## src/rtl/csi2_tx_pkg.sv

```systemverilog
// Shared definitions for the CSI-2 two-lane packet transmitter:
// data types, sync byte, FSM state encoding and the header ECC function.
package csi2_tx_pkg;

    localparam logic [5:0] DT_FS     = 6'h00;
    localparam logic [5:0] DT_FE     = 6'h01;
    localparam logic [5:0] DT_RAW10  = 6'h2B;
    localparam logic [7:0] SYNC_BYTE = 8'hB8;

    typedef enum logic [2:0] {
        IDLE,
        SOT,
        HDR0,
        HDR1,
        PAYLOAD,
        CRC,
        EOT
    } tx_state_t;

    typedef enum logic [1:0] {
        PK_FS,
        PK_LINE,
        PK_FE
    } pkt_kind_t;

    // CSI-2 header ECC: six parity bits over {WC_hi, WC_lo, DI}, bits [7:6] zero.
    // Each mask selects the header bits that feed one parity bit.
    function automatic logic [7:0] csi2_ecc(input logic [23:0] hdr);
        logic [7:0] ecc;
        ecc    = 8'h00;
        ecc[0] = ^(hdr & 24'hF12CB7);
        ecc[1] = ^(hdr & 24'hF2555B);
        ecc[2] = ^(hdr & 24'h749A6D);
        ecc[3] = ^(hdr & 24'hB8E38E);
        ecc[4] = ^(hdr & 24'hDF03F0);
        ecc[5] = ^(hdr & 24'hEFFC00);
        return ecc;
    endfunction

endpackage

```

## src/rtl/csi2_crc16_2b.sv

```systemverilog
// CSI-2 payload CRC16 (reflected 0x8408, init 0xFFFF, no final XOR),
// advancing two bytes per clock; data[7:0] is the earlier byte.
module csi2_crc16_2b (
    input  logic        sys_clk,
    input  logic        reset,
    input  logic        clear,
    input  logic        enable,
    input  logic [15:0] data,
    output logic [15:0] crc
);

    function automatic logic [15:0] crc_step16(input logic [15:0] cur, input logic [15:0] din);
        logic [15:0] r;
        r = cur;
        for (int i = 0; i < 16; i++) begin
            if (r[0] ^ din[i]) begin
                r = (r >> 1) ^ 16'h8408;
            end else begin
                r = r >> 1;
            end
        end
        return r;
    endfunction

    // CRC register: clear wins over enable so a new packet always starts clean.
    always_ff @(posedge sys_clk or negedge reset) begin
        if (!reset) begin
            crc <= 16'hFFFF;
        end else if (clear) begin
            crc <= 16'hFFFF;
        end else if (enable) begin
            crc <= crc_step16(crc, data);
        end
    end

endmodule

```

## src/rtl/csi2_packet_tx.sv

```systemverilog
// CSI-2 two-lane byte-level packet transmitter (FS/FE short packets and
// pixel-line long packets). Optional feature macro: CSI2_TX_FRAME_COUNT_EN
// puts a 1-based wrapping frame number in the short-packet word count.
module csi2_packet_tx
    import csi2_tx_pkg::*;
#(
    parameter int         LINE_BYTES = 1280,
    parameter logic [5:0] DATA_TYPE  = DT_RAW10,
    parameter logic [1:0] VC         = 2'd0
) (
    input  logic        sys_clk,
    input  logic        reset,
    input  logic        fs_req,
    input  logic        line_req,
    input  logic        fe_req,
    output logic        req_ack,
    input  logic [15:0] pix_data,
    input  logic        pix_valid,
    output logic        pix_ready,
    output logic [7:0]  lane0_byte,
    output logic [7:0]  lane1_byte,
    output logic        hs_valid,
    output logic        busy,
    output logic        err_underflow
);

    localparam int BEATS  = LINE_BYTES / 2;
    localparam int BEAT_W = (BEATS > 1) ? $clog2(BEATS) : 1;
    localparam logic [BEAT_W-1:0] LAST_BEAT = BEAT_W'(BEATS - 1);

    generate
        if ((LINE_BYTES <= 0) || ((LINE_BYTES % 2) != 0)) begin : g_bad_line_bytes
            $error("csi2_packet_tx: LINE_BYTES must be even and nonzero");
        end
    endgenerate

    tx_state_t   state, state_nxt;
    pkt_kind_t   kind;
    logic [7:0]  di;
    logic [15:0] wc;
    logic [15:0] short_wc;
    logic [BEAT_W-1:0] beat;
    logic [7:0]  ecc;
    logic        crc_clear, crc_en;
    logic [15:0] crc_data, crc;
    logic        accept;
    pkt_kind_t   accept_kind;

`ifdef CSI2_TX_FRAME_COUNT_EN
    logic [15:0] frame_cnt;

    // Frame number advances once each FE packet finishes, skipping zero on wrap.
    always_ff @(posedge sys_clk or negedge reset) begin
        if (!reset) begin
            frame_cnt <= 16'h0001;
        end else if (state == EOT && kind == PK_FE) begin
            frame_cnt <= (frame_cnt == 16'hFFFF) ? 16'h0001 : frame_cnt + 16'h0001;
        end
    end

    assign short_wc = frame_cnt;
`else
    assign short_wc = 16'h0000;
`endif

    assign ecc  = csi2_ecc({wc, di});
    assign busy = (state != IDLE);

    // Accepted request picks the packet kind; fs beats line beats fe.
    always_comb begin
        accept      = 1'b0;
        accept_kind = PK_FS;
        if (state == IDLE && reset) begin
            if (fs_req) begin
                accept      = 1'b1;
                accept_kind = PK_FS;
            end else if (line_req) begin
                accept      = 1'b1;
                accept_kind = PK_LINE;
            end else if (fe_req) begin
                accept      = 1'b1;
                accept_kind = PK_FE;
            end
        end
    end

    // State register.
    always_ff @(posedge sys_clk or negedge reset) begin
        if (!reset) begin
            state <= IDLE;
        end else begin
            state <= state_nxt;
        end
    end

    // Packet kind, payload beat counter and sticky underflow flag.
    always_ff @(posedge sys_clk or negedge reset) begin
        if (!reset) begin
            kind          <= PK_FS;
            beat          <= '0;
            err_underflow <= 1'b0;
        end else begin
            if (accept) begin
                kind <= accept_kind;
            end
            beat <= (state == PAYLOAD) ? beat + 1'b1 : '0;
            if (state == PAYLOAD && !pix_valid) begin
                err_underflow <= 1'b1;
            end
        end
    end

    // Header fields latched at accept; they are only observed after SOT.
    always_ff @(posedge sys_clk) begin
        if (accept) begin
            case (accept_kind)
                PK_LINE: begin
                    di <= {VC, DATA_TYPE};
                    wc <= 16'(LINE_BYTES);
                end
                PK_FE: begin
                    di <= {VC, DT_FE};
                    wc <= short_wc;
                end
                default: begin
                    di <= {VC, DT_FS};
                    wc <= short_wc;
                end
            endcase
        end
    end

    // Next state and per-state lane outputs.
    always_comb begin
        state_nxt  = state;
        req_ack    = 1'b0;
        pix_ready  = 1'b0;
        lane0_byte = 8'h00;
        lane1_byte = 8'h00;
        hs_valid   = 1'b0;
        crc_clear  = 1'b0;
        crc_en     = 1'b0;
        crc_data   = 16'h0000;
        case (state)
            IDLE: begin
                if (accept) begin
                    req_ack   = 1'b1;
                    state_nxt = SOT;
                end
            end
            SOT: begin
                hs_valid   = 1'b1;
                lane0_byte = SYNC_BYTE;
                lane1_byte = SYNC_BYTE;
                state_nxt  = HDR0;
            end
            HDR0: begin
                hs_valid   = 1'b1;
                lane0_byte = di;
                lane1_byte = wc[7:0];
                state_nxt  = HDR1;
            end
            HDR1: begin
                hs_valid   = 1'b1;
                lane0_byte = wc[15:8];
                lane1_byte = ecc;
                crc_clear  = 1'b1;
                state_nxt  = (kind == PK_LINE) ? PAYLOAD : EOT;
            end
            PAYLOAD: begin
                hs_valid = 1'b1;
                crc_en   = 1'b1;
                if (pix_valid) begin
                    pix_ready  = 1'b1;
                    lane0_byte = pix_data[7:0];
                    lane1_byte = pix_data[15:8];
                    crc_data   = pix_data;
                end
                if (beat == LAST_BEAT) begin
                    state_nxt = CRC;
                end
            end
            CRC: begin
                hs_valid   = 1'b1;
                lane0_byte = crc[7:0];
                lane1_byte = crc[15:8];
                state_nxt  = EOT;
            end
            EOT: begin
                state_nxt = IDLE;
            end
            default: begin
                state_nxt = IDLE;
            end
        endcase
    end

    csi2_crc16_2b u_crc (
        .sys_clk (sys_clk),
        .reset   (reset),
        .clear   (crc_clear),
        .enable  (crc_en),
        .data    (crc_data),
        .crc     (crc)
    );

endmodule

```

## config.mk

```make
export PLATFORM = asap7
export DESIGN_NAME = csi2_packet_tx
export DESIGN_NICKNAME = d
export VERILOG_FILES = /design/src/rtl/csi2_tx_pkg.sv /design/src/rtl/csi2_crc16_2b.sv /design/src/rtl/csi2_packet_tx.sv
export SDC_FILE = /design/constraint.sdc
export NUM_CORES = 1
export LEC_CHECK = 0
export BUFFER_PORTS_ARGS = -buffer_cell BUFx2_ASAP7_75t_R
export CELL_PAD_IN_SITES_DETAIL_PLACEMENT = 0
export CELL_PAD_IN_SITES_GLOBAL_PLACEMENT = 1
export CORE_ASPECT_RATIO = 0.8
export CORE_MARGIN = 1.5
export CORE_UTILIZATION = 47
export CORNER = TC
export CTS_CLUSTER_SIZE = 16
export DETAILED_ROUTE_END_ITERATION = 7
export HOLD_SLACK_MARGIN = 15.0
export PLACE_DENSITY = 0.79
export SLEW_MARGIN = 20
export SYNTH_ARGS = -nofsm -noshare
export SYNTH_HDL_FRONTEND = slang
export SYNTH_SLANG_ARGS = --single-unit
```

## constraint.sdc

```tcl
# times in ps, capacitances in fF
create_clock -name sys_clk -period 420 [get_ports sys_clk]
set_input_delay 21 -clock sys_clk [delete_from_list [all_inputs] [get_ports sys_clk]]
set_output_delay 21 -clock sys_clk [all_outputs]
set_load 1 [all_outputs]
```

==> flow_metrics.env <==
export IMPL_status="complete, no violations"
export IMPL_wire_per_inst_um=2.03
export IMPL_min_period_ps=389
export IMPL_synth_seq_cells=35
export IMPL_routed_wl_um=808
export IMPL_path_class="flip-flop to flip-flop"
export IMPL_core_area_sq_um=78.2
export IMPL_clockRootBuffer="BUFx2"
export IMPL_drv_slew=0
export IMPL_hold_path_end="err_underflow"
export IMPL_reg2reg_to="u_crc.crc[7]"
export IMPL_dr_pass1_iters=2
export IMPL_cts_tree="built"
export IMPL_clk_latency_ps=52
export IMPL_r2r_setup_slack_ps=31
export IMPL_layout_nets=362
export IMPL_placed_area_sq_um=42.8
export IMPL_rr_worst_depth=8
export IMPL_yosysSeqAreaShare_pct=34.4
export IMPL_crit_arrival_ps=426
export IMPL_die_area_sq_um=144
export IMPL_tns_ps=0
export IMPL_antennaDiodeCount=0
export IMPL_hp_class="input port to flip-flop"
export IMPL_worstHoldPathCells=4
export IMPL_total_power_mw=0.866
export IMPL_grt_util_all_layers_pct=6.95
export IMPL_row_count=29
export IMPL_ctsResizeCount=0
export IMPL_routabilityCongestion=0.536
export IMPL_clock_sinks=35
export IMPL_port_buffers=42
export IMPL_hp_start="pix_valid"
export IMPL_cts_clk_slew_worst_paths_ps=34
export IMPL_ios=43
export IMPL_yosysWarningCount=1
export IMPL_synth_top_flop_cell="DFFASRHQNx1"
export IMPL_hpwl_um=599
export IMPL_grt_start_max_net_pins=34
export IMPL_die_width_um=13.0
export IMPL_start_kind="flip-flop"
export IMPL_drc=0
export IMPL_via_per_inst=6.75
export IMPL_required_ps=457
export IMPL_ir_drop_v=0.00624
export IMPL_timing_rr_start="state[2]"
export IMPL_design_area_sq_um=44.5
export IMPL_numCtsBuffers=5
export IMPL_start_util_pct=48.4
export IMPL_async_flop_share_pct=91.4
export IMPL_critPathCaptureType="flip-flop"
export IMPL_die_h_um=11.0
export IMPL_fmax_mhz=2570
export IMPL_relSlewSlack_pct=61.8
export IMPL_vias=2692
export IMPL_clock_skew_final_ps=4.68
export IMPL_cts_htree_levels=2
export IMPL_layout_drive_gt1_share_pct=44.3
export IMPL_ys_types=32
export IMPL_fillCellCount=447
export IMPL_path_max_fanout=25
export IMPL_drtAntennaViolNets=0
export IMPL_fin_crit_sh_pct=92.7
export IMPL_final_hold_violation_count=0
export IMPL_rsz0062_at_grt="false"
export IMPL_synthCells=258
export IMPL_grt_pass1_vias=2415
export IMPL_syn_to_final_growth_pct=17.5
export IMPL_grt_first_pass_wirelength_um=1280
export IMPL_powerDensity_nw_per_um2=19500
export IMPL_cap_viol_max_count=0
export IMPL_clk_path_buf_depth=2
export IMPL_drt_iter0_drc=96
export IMPL_p_leak_nw=34.9
export IMPL_syn_avg_cell_area_sq_um=0.147
export IMPL_report_final_setup_viol=0
export IMPL_grt_overflow_total=0
export IMPL_netlist_area_sq_um=37.8
export IMPL_worstMarginPinSlew_ps=122
## area by class of cell
type                            count  area [sq um]  share of cell area [%]
Timing Repair Buffer               57          4.21                    9.48
Sequential cell                    35          13.0                    29.3
Tap cell                           58          1.69                    3.80
Clock inverter                      1        0.0729                   0.164
Inverter                           24          1.09                    2.46
Tie cell                           32          1.40                    3.15
Multi-Input combinational cell    185          22.2                    50.0
Clock buffer                        7         0.744                    1.67
## layer usage
metal | track usage [%] | wire length (um)
M7 | 0 | 0
M6 | 0 | 0
M5 | 1.31 | 17
M4 | 2.18 | 90
M3 | 12.3 | 357
M2 | 18.2 | 343
## registers in the layout (all words and copies together), names as in the netlist
signal         count
u_crc.crc         16
beat              10
state              3
di                 2
kind               2
err_underflow      1
wc                 1
## timing repair
item | in CTS | in global routing
endpoints found under the hold margin | 22 | 0
setup buffers | 0 | 0
hold buffers | 11 | 0
## Yosys cell counts, types with 2 or more instances
library cell | count | area share, %
OA21x2 | 9 | 2.4
INVx1 | 23 | 2.7
OR2x2 | 3 | 0.69
AND4x2 | 8 | 2.5
DFFHQNx1 | 3 | 2.3
XOR2x2 | 7 | 3.0
AO21x1 | 15 | 3.5
AO221x1 | 8 | 3.1
OA211x2 | 2 | 0.62
AOI22x1 | 9 | 3.5
OAI21x1 | 7 | 2.2
OR3x1 | 5 | 1.2
DFFASRHQNx1 | 32 | 32
XNOR2x2 | 35 | 15
NAND2x1 | 17 | 3.9
AO32x1 | 2 | 0.62
NOR2x1 | 5 | 1.2
XNOR2x1 | 11 | 5.1
AND2x2 | 17 | 3.9
AND3x1 | 19 | 4.4
BUFx6f | 4 | 1.5
BUFx2 | 7 | 1.3
## worst max-delay path, stage by stage, from the launching register on
cell         delay [ps]
DFFASRHQNx1          77
INVx4                37
AND4x2               45
XNOR2x2              41
XNOR2x2              35
XNOR2x1              30
XNOR2x2              49
XOR2x2               36
AO21x2               20
## report_power, final
group	total, mW	switching (mW)	internal [mW]
clock	0.0650	0.0341	0.0310
combinational	0.638	0.293	0.345
sequential	0.164	0.0307	0.133
total	0.866	0.358	0.509
## cells in the final DEF, fill, tap and decap left out, types with 2 or more instances in the layout
cell	Yosys	final
BUFx2	7	58
AND4x2	8	8
AO32x1	2	2
OR3x1	5	5
NOR2x1	5	5
NAND2x1	17	17
OA21x2	9	9
AO221x1	8	8
AO21x1	15	15
AOI22x1	9	9
OA211x2	2	2
DFFHQNx1	3	3
XNOR2x2	35	35
AND3x1	19	19
INVx1	23	23
AND2x2	17	17
XOR2x2	7	7
TIEHIx1	1	32
OR2x2	3	3
XNOR2x1	11	11
OAI21x1	7	7
DFFASRHQNx1	32	32
BUFx3	0	4
## stage by stage
step	hold slack [ps]	setup WS [ps]	std cells	util (%)
detailed placement	37.8	38.7	380	54.8
global route	21.1	20.3	399	56.8
floorplan	-5.67	44.9	289	-
CTS	21.9	31.6	399	56.8
finish	21.5	30.8	399	56.8
global placement	37.6	41.3	380	54.8
## worst max path at each step
stage             start            to  slack (ps)  cells past startpoint
3_5_place_dp   state[2]  u_crc.crc[7]          39                      8
2_1_floorplan  state[1]  u_crc.crc[2]          45                     10
4_1_cts        state[2]  u_crc.crc[7]          32                      8
5_1_grt        state[2]  u_crc.crc[7]          20                      8
3_3_place_gp   state[2]  u_crc.crc[7]          41                      8
6_report       state[2]  u_crc.crc[7]          31                      8
## kinds of logic (layout without fill, tap and decap cells)
kind of cell	Yosys count	after routing	share of synthesized area (%)
buf+inv	37	89	6.74
simple gates	77	77	18.9
other cells	1	32	0.116
flops	35	35	34.4
xor+xnor	54	54	23.4
compound gates	54	54	16.5
Note: power is estimated with default switching activity, not from simulation.
